===== src/rtl/proc_pkg.sv =====
// proc_pkg: shared widths, beat field offsets, FSM states and row-table reset constants
package proc_pkg;
  localparam int COORD_W = 11;
  localparam int MAX_EDGES = 30;
  localparam int CNT_W = 5;
  localparam int HDR_FLAG = 31;
  localparam int FID_LSB = 23;
  localparam int CNT_LSB = 18;
  localparam int ROW_BASE = 120;
  localparam int ROW_STEP = 80;
  typedef enum logic [1:0] {IDLE, HDR, DATA} state_t;
  function automatic logic [31:0] beat(input logic hdr, input logic [7:0] fid,
                                       input logic [CNT_W-1:0] cnt, input logic [COORD_W-1:0] v);
    beat = '0;
    beat[HDR_FLAG] = hdr;
    beat[FID_LSB +: 8] = fid;
    beat[CNT_LSB +: CNT_W] = cnt;
    beat[COORD_W-1:0] = v;
  endfunction
endpackage


===== src/rtl/edge_row_table.sv =====
// edge_row_table: programmable row table, entry i resets to 120 + 80*i
//   clk/reset: clock, async active-high reset
//   i_we/i_widx/i_wdata: write port; i_ridx/o_rdata: combinational read port
module edge_row_table #(
  parameter int NUM_ROWS = 4,
  parameter int COORD_W = proc_pkg::COORD_W,
  localparam int IDX_W = $clog2(NUM_ROWS)
) (
  input  logic               clk,
  input  logic               reset,
  input  logic               i_we,
  input  logic [IDX_W-1:0]   i_widx,
  input  logic [COORD_W-1:0] i_wdata,
  input  logic [IDX_W-1:0]   i_ridx,
  output logic [COORD_W-1:0] o_rdata
);
  import proc_pkg::*;
  logic [COORD_W-1:0] r_tab [NUM_ROWS];
  always_ff @(posedge clk or posedge reset)
    if (reset) for (int i = 0; i < NUM_ROWS; i++) r_tab[i] <= COORD_W'(ROW_BASE + ROW_STEP * i);
    else if (i_we) r_tab[i_widx] <= i_wdata;
  assign o_rdata = r_tab[i_ridx];
endmodule


===== src/rtl/edge_scan_scheduler.sv =====
// edge_scan_scheduler: steps the measured row per frame and streams the previous frame's edge list
//   sop/enable: frame start and scheduler on/off; measured_list: packed edge x positions
//   cfg_we/cfg_idx/cfg_row/cfg_num_rows: row-table programming and active entry count
//   edge_row: row to measure; out_valid/out_ready/out_data/out_last: report stream
//   drop_cnt: saturating overrun count; frame_id: captured frame count
module edge_scan_scheduler #(
  parameter int NUM_ROWS = 4,
  parameter int MAX_EDGES = proc_pkg::MAX_EDGES,
  parameter int COORD_W = proc_pkg::COORD_W,
  localparam int IDX_W = $clog2(NUM_ROWS)
) (
  input  logic                         clk,
  input  logic                         reset,
  input  logic                         sop,
  input  logic [MAX_EDGES*COORD_W-1:0] measured_list,
  input  logic                         enable,
  input  logic                         cfg_we,
  input  logic [IDX_W-1:0]             cfg_idx,
  input  logic [COORD_W-1:0]           cfg_row,
  input  logic [IDX_W:0]               cfg_num_rows,
  output logic [COORD_W-1:0]           edge_row,
  output logic                         out_valid,
  input  logic                         out_ready,
  output logic [31:0]                  out_data,
  output logic                         out_last,
  output logic [7:0]                   drop_cnt,
  output logic [7:0]                   frame_id
);
  import proc_pkg::*;
  state_t             r_state;
  logic [IDX_W-1:0]   r_ptr;
  logic               r_armed;
  logic [COORD_W-1:0] r_list [MAX_EDGES];
  logic [CNT_W-1:0]   r_cnt, r_idx, w_cnt;
  logic [IDX_W:0]     w_num;
  logic [IDX_W-1:0]   w_ptr_nxt;
  logic [COORD_W-1:0] w_row;
  logic               w_zero, w_adv, w_cap, w_drop, w_hs;
  always_comb begin
    w_num = cfg_num_rows == '0 ? (IDX_W+1)'(1) :
            cfg_num_rows > (IDX_W+1)'(NUM_ROWS) ? (IDX_W+1)'(NUM_ROWS) : cfg_num_rows;
    w_ptr_nxt = ({1'b0, r_ptr} + (IDX_W+1)'(1) >= w_num) ? '0 : r_ptr + IDX_W'(1);
    // count stops at the first zero entry; later entries are stale
    w_cnt = '0;
    w_zero = 1'b0;
    for (int k = 0; k < MAX_EDGES; k++) begin
      w_zero = w_zero | (measured_list[k*COORD_W +: COORD_W] == '0);
      w_cnt = w_cnt + CNT_W'(!w_zero);
    end
    w_adv = sop & enable;
    w_cap = w_adv & r_armed & (r_state == IDLE);
    w_drop = w_adv & r_armed & (r_state != IDLE);
    w_hs = out_valid & out_ready;
  end
  // table read uses the pre-write value, so a same-cycle write lands on the next visit
  edge_row_table #(.NUM_ROWS(NUM_ROWS), .COORD_W(COORD_W)) u_tab (
    .clk(clk), .reset(reset), .i_we(cfg_we), .i_widx(cfg_idx), .i_wdata(cfg_row),
    .i_ridx(w_ptr_nxt), .o_rdata(w_row)
  );
  always_ff @(posedge clk or posedge reset)
    if (reset) begin
      r_state <= IDLE;
      r_ptr <= '0;
      r_armed <= 1'b0;
      r_cnt <= '0;
      r_idx <= '0;
      for (int k = 0; k < MAX_EDGES; k++) r_list[k] <= '0;
      edge_row <= COORD_W'(ROW_BASE);
      out_valid <= 1'b0;
      out_data <= '0;
      out_last <= 1'b0;
      drop_cnt <= '0;
      frame_id <= '0;
    end else begin
      if (w_adv) begin
        r_ptr <= w_ptr_nxt;
        edge_row <= w_row;
      end
      // first sop after reset or enable rising has no measured row behind it
      r_armed <= enable & (r_armed | sop);
      if (w_drop && drop_cnt != 8'hff) drop_cnt <= drop_cnt + 8'd1;
      if (r_state == IDLE) begin
        if (w_cap) begin
          for (int k = 0; k < MAX_EDGES; k++) r_list[k] <= measured_list[k*COORD_W +: COORD_W];
          r_cnt <= w_cnt;
          r_idx <= '0;
          frame_id <= frame_id + 8'd1;
          out_valid <= 1'b1;
          out_last <= w_cnt == '0;
          out_data <= beat(1'b1, frame_id + 8'd1, w_cnt, edge_row);
          r_state <= HDR;
        end
      end else if (w_hs) begin
        if (out_last) begin
          r_state <= IDLE;
          out_valid <= 1'b0;
          out_last <= 1'b0;
          out_data <= '0;
        end else begin
          r_state <= DATA;
          out_data <= beat(1'b0, 8'd0, r_idx, r_list[r_idx]);
          out_last <= r_idx == r_cnt - CNT_W'(1);
          r_idx <= r_idx + CNT_W'(1);
        end
      end
    end
endmodule


===== config.mk =====
export PLATFORM = ihp-sg13g2
export DESIGN_NAME = edge_scan_scheduler
export DESIGN_NICKNAME = d
export VERILOG_FILES = /design/src/rtl/proc_pkg.sv /design/src/rtl/edge_row_table.sv /design/src/rtl/edge_scan_scheduler.sv
export SDC_FILE = /design/constraint.sdc
export NUM_CORES = 1
export LEC_CHECK = 0
export ABC_AREA = 1
export BUFFER_PORTS_ARGS = -buffer_cell sg13g2_buf_2
export CORE_ASPECT_RATIO = 1.25
export CORE_MARGIN = 22
export CORE_UTILIZATION = 43
export CTS_BUF_LIST = sg13g2_buf_4 sg13g2_buf_8
export CTS_CLUSTER_SIZE = 6
export DETAILED_ROUTE_END_ITERATION = 16
export PLACE_DENSITY = 0.68
export SYNTH_ARGS = -nofsm -noshare
export SYNTH_HDL_FRONTEND = slang
export SYNTH_SLANG_ARGS = --single-unit

===== constraint.sdc =====
create_clock -name clk -period 10.3 [get_ports clk]
set_clock_uncertainty 0.05 [all_clocks]
set_input_delay 3.09 -clock clk [delete_from_list [all_inputs] [get_ports clk]]
set_output_delay 3.09 -clock clk [all_outputs]
set_load 0.05 [all_outputs]

* Word-level counts from Yosys, hierarchy flattened *
Cells that the tools add are included.

storage, ports and cells
  input port bits = 352
  logic and storage cells = 233
  flip-flop bits (word level) = 450

cells by class
  muxes and demuxes = 32
  add/subtract/negate cells = 35
  bitwise gates (word level) = 39
  magnitude comparators = 6
  reductions and logical operators = 72
  equality and inequality tests = 4

operator list
  cell                 count
  $logic_not 11->1     30
  $add 5x1->5          25
  $mux 32              3
  $bmux 11 s5          1
  $mux 11              5
  $bwmux 44            1
  $logic_not 1->1      30
  $or 1x1->1           30
  $mux 23              1
  $bmux 11 s2          1
  $demux 11 s2         1
  $mux 5               4
  $add 8x1->8 const B  2
  $mux 2               5
  $mux 1               8
  $ne 8x8->1 const B   1
  $and 1x1->1          6
  $ge 3x3->1 const B   2
  $ge 6x6->1 const B   1
  $mux 3               2
  $not 2->3            2
  $not 5->6            1
  $reduce_and 3->1     2
  $reduce_bool 2->1    3
  other kinds (19)     21

* Logic depth before layout (Yosys ltp) *
Gate-level depths: netlist of run 1.

  depth after elaboration = 35
  mapped depth = 37
  depth with buffers taken out = 36

* By module *
A second synthesis of run 1 with hierarchy kept.

second synthesis, totals
  cells, all modules = 2,609
  area total of the unflattened synthesis = 40,865.2 sq um

modules (own cells, without submodules)
  module               times used  cells each  area an instance (sq um)  seq. area each (sq um)
  edge_scan_scheduler  1           2,305       36,516.0                  19,497.5
  edge_row_table       1           304         4,349.1                   2,155.5

* Worst setup path after synthesis of run 1 *
OpenSTA, ideal clock, no wires.

  kind = input to register
  start point = in measured_list[6]
  end point = reg out_data[21]
  setup slack = 3.856 ns
  library setup time = 0.122 ns
  arrival = 6.272 ns
  stages on the path = 33
  path through = nor2_1 > and2_2 > nand2_2 > nand2_2 > nor3_2 > nand4_1 > nor3_2 > nand4_1 > nor3_2 > nand4_1 > nor3_2 > nand3_1 > buf_4 > nor3_2 > nand3_1 > nor3_2 > nand3_1 > buf_4 > nand3_1 > buf_8 > nand3_1 > a21oi_2 > xnor2_1 > nand2_1 > nand2_2 > nand2_1 > nand3_1 > nand3_1 > a21oi_2 > nand2_2 > nand3_1 > nand3_1 > a21oi_2

between the ends
  word-level cells in the longest chain between the ends = 34

RTL lines
  what                                                   RTL line                                              text
  start, declared                                        edge_scan_scheduler.sv:15                             input logic [MAX_EDGES*COORD_W-1:0] measured_list,
  $logic_not 11->1 *                                     edge_scan_scheduler.sv:47                             w_zero = w_zero | (measured_list[k*COORD_W +: COORD_W] == '0);
  $or 1x1->1                                             edge_scan_scheduler.sv:47
  $logic_not 1->1 / $or 1x1->1 (equally long branches)   edge_scan_scheduler.sv:48, edge_scan_scheduler.sv:47
  $add 1x1->2 (tied with other cells)                    edge_scan_scheduler.sv:48                             w_cnt = w_cnt + CNT_W'(!w_zero);
  $add 2x1->3 (tied with other cells)                    edge_scan_scheduler.sv:48
  $add 3x1->4 (tied with other cells)                    edge_scan_scheduler.sv:48
  $add 4x1->5 (tied with other cells)                    edge_scan_scheduler.sv:48
  $add 5x1->5 (tied with other cells) (23 in series)     edge_scan_scheduler.sv:48
  $add 5x1->5 / $logic_not 1->1 (equally long branches)  edge_scan_scheduler.sv:48
  $add 5x1->5 *                                          edge_scan_scheduler.sv:48
  $mux 32 *                                              edge_scan_scheduler.sv:83                             if (w_cap) begin
  $mux 32 *                                              edge_scan_scheduler.sv:82                             if (r_state == IDLE) begin
  end signal, assigned                                   edge_scan_scheduler.sv:90                             out_data <= beat(1'b1, frame_id + 8'd1, w_cnt, edge_row);
  end signal, assigned                                   edge_scan_scheduler.sv:101                            out_data <= beat(1'b0, 8'd0, r_idx, r_list[r_idx]);
  end, declared                                          edge_scan_scheduler.sv:24                             output logic [31:0] out_data,

Mark *: on every way between the ends. The rest lies on a longest branch, timed or not. The select of a mux whose other input is x is not followed.
A chain may end at the register's enable or synchronous reset.

* Final worst setup path of run 1 *
  start point = in measured_list[21]
  end point = reg out_data[21]

between the ends
  word-level cells in the longest chain between the ends = 34

RTL lines
  what                                                   RTL line
  $logic_not 11->1 *                                     edge_scan_scheduler.sv:47
  $or 1x1->1 *                                           edge_scan_scheduler.sv:47
  $logic_not 1->1 / $or 1x1->1 (equally long branches)   edge_scan_scheduler.sv:48, edge_scan_scheduler.sv:47
  $add 1x1->2 (tied with other cells)                    edge_scan_scheduler.sv:48
  $add 2x1->3 (tied with other cells)                    edge_scan_scheduler.sv:48
  $add 3x1->4 (tied with other cells)                    edge_scan_scheduler.sv:48
  $add 4x1->5 (tied with other cells)                    edge_scan_scheduler.sv:48
  $add 5x1->5 (tied with other cells) (23 in series)     edge_scan_scheduler.sv:48
  $add 5x1->5 / $logic_not 1->1 (equally long branches)  edge_scan_scheduler.sv:48
  $add 5x1->5 *                                          edge_scan_scheduler.sv:48
  $mux 32 *                                              edge_scan_scheduler.sv:83
  $mux 32 *                                              edge_scan_scheduler.sv:82

Marks and branches as above.

==> impl_results.md, run 1 <==
- Hold_buf cts: 0
- Avg Cell Area, Syn: 16.4 um2
- Largest net degree at the start of global routing: 17
- Initial Util: 43.5%
- DIE HEIGHT: 384 um
- Clock Latency Late Sink: 0.36 ns
- Crit path kind: input port to register
- Number of core rows: 89
- Leakage: 3050 nW
- MaxCap Viol Count: 0
- Via count: 20000
- Antenna-violating nets left: 0
- Core ar.: 91400 um2
- Min Tclk post-route: 7.10 ns
- Max-fanout violation count: 1
- Post-route insts no fill: 3040
- Post-layout net count: 3387
- Status: finished, violations left
- Crit path DAT: 7.29 ns
- Post-DP Area: 44200 um2
- Design area: 46500 um2
- Peak VDD IR: 2070 uV
- Largest family of logic cells by synthesized area: simple AND/OR/NAND/NOR gates
- Total power: 6.65 mW
- Sequential-to-total area share from yosys stat: 54.5%
- Grt ovf: 0
- Final WL: 116000 um
- DR pass1 iterations: 5
- Area grow syn2layout: 17.0%
- Yosys cell types: 38
- Ranking of synthesized cells by area: dfrbpq_1 (54%), mux2_1 (7.3%), o21ai_1 (6.4%)
- Area leader, netlist: dfrbpq_1
- Most instantiated cells after synthesis: dfrbpq_1 (442), inv_1 (284), nand2_1 (280)
- Count leader, synth: dfrbpq_1
- Setup violators final: 0
- Yosys warns: 1
- Ys flop type: dfrbpq_1
- Clk root buf: buf_8
- Via/cell ratio: 6.56
- Worst EP required: 10.50 ns
- Most used cell, CP: nand3_1
- CTS Buffer Depth: 3
- Post-synth top area share: 54.5%
- Hold Fails Final Rpt: 0
- Tightest Pin Transition: 0.681 ns
- Clk sink count: 442
- Mux cell area share after synthesis: 7.31%
- Post-DP HPWL: 97800 um
- Inst Count DP: 2942
- Post-Syn Instances: 2423
- DRC: 0
- Setup_tns: 0 ns
- Crit-path slowest cell: nand3_1
- RSZ-0062 raised after global routing: no
- First-pass GRT wire length: 164000 um
- RD Place Congestion: 0.604
- Die X: 316 um
- CTS clk-pin slew, worst paths: 0.04 ns
- CTS tree: done
- DIE AREA: 121000 um2
- Postcts setup bufs: 0
- H-tree Lvls: 4
- Power Density: 143 nW/um2
- Post-synthesis simple-gate area fraction: 15.5%
- Crit. End Element: register
- Metal2 WL: 54600 um
- Final period util: 68.9%
- Initial DRC Count: 1209
- Vias in the first global route: 20700
- Register bit total from synthesis: 442
- CTS buffer count: 91
- Initial antenna violation count: 0
- # port buffers: 405
- Post-DR wirelength/cell: 38.0 um
- Compound-Gate Fraction of Synth Area: 15.0%
- Post-CTS resize count: 0
- Share of cells above drive strength 1: 17.7%
- Filler cell count: 5268
- Worst-path fanout max: 6
- CP max stage delay: 0.26 ns
- Multi-input logic area: 15300 um2
- Ant diodes: 0
- Worst hold path type: register to register
- Syn Std Cell Area: 39700 um2
- Metal3 wire length: 55700 um
- GRT Total Usage: 12.2%
- Metal4 WL: 5310 um
- Fmax: 141 MHz
- Area occupied by registers: 21700 um2
- Failing checks: fanout limit
- Crit start category: input port
- Post-synthesis xor/xnor area fraction: 0.731%
- Fin. max-slew vios: 0
- Well Taps: 0
- IO Pins: 413
- Max-slew headroom: 72.8%
- Fin Hold WS: 0.237 ns
-- cell usage in the layout (no fill, tap or decap), types with 2 or more instances in the layout --
master,count
dfrbpq_1,442
buf_2,405
inv_1,283
nand2_1,280
o21ai_1,279
buf_1,267
a21oi_1,233
mux2_1,159
nor2_1,153
nand3_1,109
buf_8,97
a22oi_1,56
nor4_1,47
nand2b_1,35
nor3_1,29
nand4_1,25
a221oi_1,23
a21o_1,20
xnor2_1,13
nand2_2,13
nor2b_1,11
nand3b_1,8
and2_1,8
a21oi_2,8
xor2_1,7
tielo,7
nor3_2,6
or4_1,4
inv_2,3
and3_1,2
-- metrics by stage --
stage | utilization (%) | worst slack [ns]
2_1_floorplan | - | 3.21
3_3_place_gp | 48.4 | 3.27
3_5_place_dp | 48.4 | 2.96
4_1_cts | 50.9 | 3.37
5_1_grt | 50.9 | 2.83
6_report | 50.9 | 3.20
-- cell type report --
cell class              count  share of cell area (%)
clock buffers              97                    4.92
tie cells                   7                   0.109
repair buffers            672                    12.1
inverters                 285                    3.34
clock inverters             1                  0.0156
flip-flops and latches    442                    46.6
multi-input cells        1536                    33.0
-- routing by layer --
| metal | vias up | share of wire, % | global-route usage (%) |
|---|---|---|---|
| Metal5 | - | 0.035 | 0 |
| Metal4 | 8 | 4.6 | 0.976 |
| Metal3 | 655 | 48 | 20.9 |
| Metal2 | 9510 | 47 | 27.4 |
| Metal1 | 9781 | - | - |
-- registers in the layout, summed over array words and instances, names as in the netlist, 5 cells and up --
| register | count |
|---|---|
| u_tab.r_tab | 44 |
| r_list | 330 |
| out_data | 24 |
| r_cnt | 5 |
| drop_cnt | 8 |
| frame_id | 8 |
| edge_row | 11 |
| r_idx | 5 |
-- path summary, 6_finish.rpt --
kind / from / end / slack (ns) / cells past startpoint
setup / recovery: measured_list[21] / out_data[21] / 3.20 / 32
hold / removal: u_tab.r_tab[28] / u_tab.r_tab[28] / 0.24 / 2
setup reg to reg: r_state[0] / r_list[193] / 7.46 / 12
hold reg to reg: u_tab.r_tab[28] / u_tab.r_tab[28] / 0.24 / 2
max in group asynchronous: reset / r_list[224] / 5.35 / 10
min in group asynchronous: reset / r_list[303] / 2.91 / 2
-- kinds of logic (layout without fill, tap and decap cells) --
group / Yosys count / count (layout)
muxes: 160 / 160
xor gates and xnor gates: 20 / 20
DFF: 442 / 442
buffers and inverters: 444 / 1055
and+or+nand+nor: 737 / 737
other: 1 / 7
AOI/OAI and AO/OA: 619 / 619
-- power by group --
group | internal, mW | switching, mW | total (mW)
Sequential | 3.36 | 0.297 | 3.65
Clock | 0.690 | 0.482 | 1.18
Combinational | 0.659 | 1.16 | 1.82
-- critical path, delay by kind of cell --
kind            cells  cell delay (ns)
buf+inv             2             0.12
xor+xnor            1             0.13
simple gates       27             3.77
compound gates      2             0.19
Note: power is estimated with default switching activity, not from simulation.
==> run 2, diff against run 1 <==
Settings changed: ABC_AREA 1 to 0, PLACE_DENSITY 0.68 to 0.65.
Clock period 10.3 ns to 7.3 ns, I/O delays scaled along.
==> impl_results.md, run 2 <==
- Hold_buf cts: 0 (unchanged)
- IO Pins: 413 (unchanged)
- DR pass1 iterations: 5 (unchanged)
- Setup violators final: 0 (unchanged)
- Avg Cell Area, Syn: 23.4 um2 (+43%)
- Area leader, netlist: dfrbpq_1
- Post-Syn Instances: 1689 (-30%)
- DIE HEIGHT: 383 um (-0.29%)
- Post-DP HPWL: 86000 um (-12%)
- DIE AREA: 121000 um2 (-0.56%)
- Leakage: 3160 nW (+3.6%)
- CTS tree: done
- DRC: 0 (unchanged)
- MaxCap Viol Count: 0 (unchanged)
- Largest net degree at the start of global routing: 17 (unchanged)
- Die X: 315 um (-0.28%)
- Area grow syn2layout: 15.7%
- Worst EP required: 7.48 ns (-3.02 ns)
- Max-slew headroom: 72.1% (-0.76 points)
- Post-layout net count: 2587 (-24%)
- Min Tclk post-route: 4.78 ns
- CTS Buffer Depth: 3 (unchanged)
- WHS Endpoint: u_tab.r_tab[8]
- Via/cell ratio: 7.05 (+7.5%)
- Reg2reg path depth: 10 (-2)
- Initial Util: 43.3% (-0.13 points)
- Clock Latency Late Sink: 0.36 ns (about the same)
- Number of core rows: 89 (unchanged)
- Grt ovf: 0 (unchanged)
- Post-CTS resize count: 0 (unchanged)
- Initial DRC Count: 952 (-21%)
- Crit path kind: input port to register
- Worst Hold Launch: u_tab.r_tab[8]
- Syn Std Cell Area: 39500 um2 (-0.64%)
- CP max stage delay: 0.39 ns (+0.13 ns)
- R2R Path End: r_list[219]
- Fmax: 209 MHz
- Count leader, synth: dfrbpq_1
- Peak VDD IR: 4140 uV (+100%)
- Postcts setup bufs: 0 (unchanged)
- RSZ-0062 raised after global routing: no
- CTS buffer count: 91 (unchanged)
- Post-DR wirelength/cell: 46.1 um (+21%)
- GRT Total Usage: 11.0% (-1.2 points)
- Clk root buf: buf_8
- Worst R2R Start: r_state[0]
- Core ar.: 91100 um2 (-0.35%)
- Final WL: 103000 um (-11%)
- Max-fanout violation count: 1 (unchanged)
- Crit-path leading delay family: simple AND/OR/NAND/NOR gates
- Largest register FFs: 330 (unchanged)
- First-pass GRT wire length: 146000 um (-11%)
- Most common cell after layout, fill and taps aside: dfrbpq_1
- Crit path DAT: 4.96 ns (-2.33 ns)
- Worst-path cell chain: buf_2 -> nor4_1 -> nand3_1 -> nand4_1 -> or4_1 -> nor3_1 -> or3_1 -> o21ai_1 -> xnor2_1 -> mux2_1 -> and4_1 -> xnor2_1 -> xnor2_1 -> a21oi_1 -> o21ai_1
- Antenna-violating nets left: 0 (unchanged)
- Hold-critical path depth: 2 (unchanged)
- Post-route setup slack: 2.52 ns (-0.684 ns)
- Post-synth top area share: 54.8% (+0.35 points)
- Ys flop type: dfrbpq_1
- Most instantiated cells after synthesis: dfrbpq_1 (442), mux2_1 (392), buf_1 (130)
- Initial antenna violation count: 0 (unchanged)
- Final Util: 50.1% (-0.73 points)
- Yosys warns: 1 (unchanged)
- Ant diodes: 0 (unchanged)
- Crit start category: input port
- Crit path buffers/inverters: 1 (-1)
- CTS clk-pin slew, worst paths: 0.03 ns (about the same)
- Register bit total from synthesis: 442 (unchanged)
- Most frequent cells in the layout: dfrbpq_1 (442), buf_2 (406), mux2_1 (392)
- Setup_tns: 0 ns (unchanged)
- Largest regs: r_list: 330 flops, u_tab.r_tab: 44 flops, out_data: 24 flops
- Reg2Reg Setup Slack: 4.67 ns (-2.79 ns)
- H-tree Lvls: 4 (unchanged)
- Crit-path slowest cell: nand3_1
- RD Place Congestion: 0.604 (-0.13%)
- Fin Hold WS: 0.237 ns (-0.000236 ns)
- Worst-path fanout max: 5 (-1)
- Post-route insts no fill: 2240 (-26%)
- Status: finished, violations left
- Power Density: 205 nW/um2 (+43%)
- Failing checks: fanout limit
- Worst hold path type: register to register
- Via count: 15800 (-21%)
- Sequential-to-total area share from yosys stat: 54.8% (+0.35 points)
- Share of cells above drive strength 1: 23.5% (+5.8 points)
- Most used cell, CP: xnor2_1
- Largest Register: r_list
- Vias in the first global route: 17400 (-16%)
- # port buffers: 405 (unchanged)
- Ranking of synthesized cells by area: dfrbpq_1 (55%), mux2_1 (18%), mux4_1 (8.9%)
- Fin. max-slew vios: 0 (unchanged)
- Hold Fails Final Rpt: 0 (unchanged)
- Crit. End Element: register
- Well Taps: 0 (unchanged)
- DP Worst Slack: 2.05 ns (-0.909 ns)
- Inst Count DP: 2142 (-27%)
- Final period util: 65.5%
- Clk sink count: 442 (unchanged)
- Yosys cell types: 40 (+5.3%)
- Tightest Pin Transition: 0.700 ns (+0.0191 ns)
==> run 2: changes by cell type after synthesis, sizes merged, moves of 92 or more <==
cell   change
a21oi    -207
nand2    -207
mux2     +232
o21ai    -215
mux4      +92
inv      -244
nor2     -108
==> run 2: per-layer routing <==
layer   GRT usage [%]  part of all wire, %  wire length, um  up-vias
Metal5              0                    0                0        -
Metal4          0.255                  2.2             2310        0
Metal3           18.4                   47            48400      329
Metal2           25.9                   51            52500     7697
Metal1              -                    -                -     7773
==> run 2: final cells by class <==
type | count | area (um2)
timing repair buffer | 599 | 5080
multi-input combinational | 1053 | 16400
clock buffer | 97 | 2290
fill | 4930 | 45400
clock inverter | 1 | 7.26
tie | 7 | 50.8
inverter | 41 | 225
sequential | 442 | 21700
==> run 2: logic make-up (layout without fill, tap and decap cells) <==
kind of cell / after synthesis / count (layout) / synth area share [%]
AND/OR/NAND/NOR: 373 / 373 / 8.94
multiplexers: 484 / 484 / 26.9
AO/OA/AOI/OAI: 162 / 162 / 4.35
buffers and inverters: 193 / 738 / 3.70
other: 1 / 7 / 0.0184
XOR/XNOR: 34 / 34 / 1.25
flip-flops: 442 / 442 / 54.8
==> run 2: worst max-delay path by stage <==
stage	from	endpoint	slack, ns	depth (start not counted)
finish	measured_list[139]	out_data[20]	2.52	15
global route	measured_list[164]	out_data[21]	2.24	15
CTS	measured_list[164]	out_data[21]	2.45	15
detailed placement	measured_list[164]	out_data[21]	2.05	15
global placement	measured_list[164]	out_data[21]	2.09	15
floorplan	reset	drop_cnt[0]	1.11	1
==> run 2: per-stage QoR <==
stage | power (mW) | instance area, um2
6_report | 9.36 | 45700
5_1_grt | 9.71 | 45700
4_1_cts | 9.38 | 45700
3_5_place_dp | 7.73 | 43400
3_3_place_gp | 7.69 | 43400
2_1_floorplan | 6.83 | 39500
==> run 2: worst register-to-register path, delay by kind of cell, from the launching register on <==
| family | cells | stage delay [ns] |
|---|---|---|
| buffers and inverters | 7 | 1.58 |
| DFF | 1 | 0.20 |
| and+or+nand+nor | 2 | 0.47 |
| muxes | 1 | 0.21 |
==> run 2: where the power goes <==
group,total (mW),internal (mW),switching (mW)
sequential,5.14,4.71,0.427
combinational,2.57,1.32,1.24
clock,1.65,0.974,0.673
total,9.36,7.01,2.34
==> run 3, diff against run 2 <==
Settings changed: ABC_AREA 0 to 1.
Clock period 7.3 ns to 5 ns, I/O delays scaled along.
==> impl_results.md, run 3 (synthesis results as in run 1) <==
- Area occupied by registers: 21700 um2 (unchanged)
- Crit. End Element: register
- Fmax: 214 MHz
- First-pass GRT wire length: 165000 um (+13%)
- Worst-path fanout max: 4 (-1)
- DR pass1 iterations: 6 (+1)
- Most frequent cells in the layout: dfrbpq_1 (442), buf_2 (406), buf_1 (284)
- Largest Register: r_list
- Vias in the first global route: 20500 (+18%)
- Sw power: 3.96 mW (+69%)
- CTS clk-pin slew, worst paths: 0.03 ns (about the same)
- CTS buffer count: 91 (unchanged)
- Post-route setup slack: 0.325 ns (-2.19 ns)
- Peak VDD IR: 9610 uV (+130%)
- Hold Fails Final Rpt: 0 (unchanged)
- Failing checks: fanout limit
- Area grow syn2layout: 17.5%
- Metal4 WL: 5000 um (+120%)
- R2R Path End: out_data[9]
- GRT Total Usage: 12.3% (+1.3 points)
- Clock Latency Late Sink: 0.36 ns (about the same)
- DIE AREA: 121000 um2 (+0.57%)
- WHS Endpoint: u_tab.r_tab[26]
- Crit path DAT: 4.85 ns (-0.11 ns)
- Final period util: 93.5%
- Via count: 20100 (+27%)
- Grt ovf: 0 (unchanged)
- Final WL: 117000 um (+13%)
- Share of cells above drive strength 1: 17.7% (-5.8 points)
- Post-layout net count: 3409 (+32%)
- DRC: 0 (unchanged)
- Logic pwr share: 27.6% (about the same)
- Power Density: 292 nW/um2 (+43%)
- Inst Count DP: 2960 (+38%)
- Clk sink count: 442 (unchanged)
- CP max stage delay: 0.18 ns (-0.21 ns)
- CTS Buffer Depth: 3 (unchanged)
- Well Taps: 0 (unchanged)
- CTS tree: done
- Worst EP required: 5.18 ns (-2.30 ns)
- Number of core rows: 89 (unchanged)
- Max-fanout violation count: 1 (unchanged)
- Die X: 316 um (+0.28%)
- Most common cell after layout, fill and taps aside: dfrbpq_1
- Max-slew headroom: 72.7% (+0.62 points)
- Largest register FFs: 330 (unchanged)
- Metal3 wire length: 54700 um (+13%)
- DP Worst Slack: -0.0611 ns (-2.12 ns)
- Min Tclk post-route: 4.67 ns
- Reg2Reg Setup Slack: 2.38 ns (-2.29 ns)
- Crit start category: input port
- Total power: 13.7 mW (+46%)
- RD Place Congestion: 0.582 (-3.6%)
- Post-DP HPWL: 97800 um (+14%)
- Initial Util: 43.5% (+0.13 points)
- Core ar.: 91400 um2 (+0.35%)
- Setup violators final: 0 (unchanged)
- Reg2reg path depth: 14 (+4)
- Via/cell ratio: 6.57 (-6.9%)
- Post-route insts no fill: 3062 (+37%)
- Largest regs: r_list: 330 flops, u_tab.r_tab: 44 flops, out_data: 24 flops
- Metal2 WL: 57000 um (+8.7%)
- Antenna-violating nets left: 0 (unchanged)
- RSZ-0062 raised after global routing: no
- Crit-path slowest cell: nand4_1
- Initial antenna violation count: 0 (unchanged)
- Switching share of power: 29.0% (+3.9 points)
- IO Pins: 413 (unchanged)
- Tightest Pin Transition: 0.684 ns (-0.0156 ns)
- Filler cell count: 5278 (+7.1%)
- Worst Hold Launch: u_tab.r_tab[26]
- Hold_buf cts: 0 (unchanged)
- Initial DRC Count: 1364 (+43%)
- Worst hold path type: register to register
- DIE HEIGHT: 384 um (+0.29%)
- Hold-critical path depth: 2 (unchanged)
- Register share of total power: 54.7% (-0.2 points)
- Worst R2R Start: r_idx[1]
- Most used cell, CP: nand3_1
- Fin. max-slew vios: 0 (unchanged)
- Clock power frac: 17.7% (about the same)
- Internal Power: 9.70 mW (+38%)
- Clk root buf: buf_8
- Ant diodes: 0 (unchanged)
- Multi-input logic area: 15300 um2 (-6.3%)
- # port buffers: 405 (unchanged)
- Post-DR wirelength/cell: 38.1 um (-17%)
- MaxCap Viol Count: 0 (unchanged)
- Final Util: 51.1% (+0.96 points)
- Crit path kind: input port to register
- H-tree Lvls: 4 (unchanged)
- Status: finished, violations left
- Leakage: 3040 nW (-3.9%)
- Largest net degree at the start of global routing: 17 (unchanged)
## run 3: worst max-delay path: cells and delay by family
kind                      cells  cell delay, ns
AOI/OAI and AO/OA             3            0.32
xor gates and xnor gates      2            0.31
buffers and inverters         1            0.06
and+or+nand+nor              25            2.69
## run 3: how the worst max path moves through the flow
stage	from	end	slack (ns)	depth (start not counted)
2_1_floorplan	measured_list[6]	out_data[21]	0.15	33
3_3_place_gp	measured_list[0]	out_data[21]	0.1	32
3_5_place_dp	measured_list[0]	out_data[20]	-0.06	31
4_1_cts	measured_list[0]	out_data[20]	0.33	31
5_1_grt	measured_list[0]	out_data[21]	0.01	32
6_report	measured_list[0]	out_data[20]	0.33	31
## run 3: area by class of cell
type,instances,area share [%]
Inverter,285,3.34
Multi-Input combinational cell,1536,32.8
Clock inverter,1,0.0155
Sequential cell,442,46.4
Tie cell,7,0.109
Timing Repair Buffer,694,12.5
Clock buffer,97,4.90
## run 3: power groups by stage
stage,registers (mW),logic (mW),clock network (mW)
after floorplan,7.57,2.12,0
after global placement,7.48,3.66,0
after detailed placement,7.50,3.70,0
after CTS,7.47,3.73,2.41
after global routing,7.57,4.09,2.54
final,7.48,3.77,2.42
## run 3: metrics by stage
step | TNS [ns] | hold slack [ns] | instance area [um2]
floorplan | 0 | 0.216 | 39800
global placement | 0 | 0.226 | 44400
detailed placement | -0.224 | 0.232 | 44400
CTS | 0 | 0.241 | 46700
global route | 0 | 0.251 | 46700
finish | 0 | 0.239 | 46700
## run 3: timing repair
action,CTS,global route
gates resized for setup,0,0
endpoints found under the setup margin,0,6
setup buffers,0,4
## run 3: metal layers
layer	up-vias	track usage, %	share of wire [%]
Metal3	655	20.4	47
Metal2	9619	29.1	49
Metal5	-	0	0.026
Metal4	6	0.363	4.3
Metal1	9829	-	-
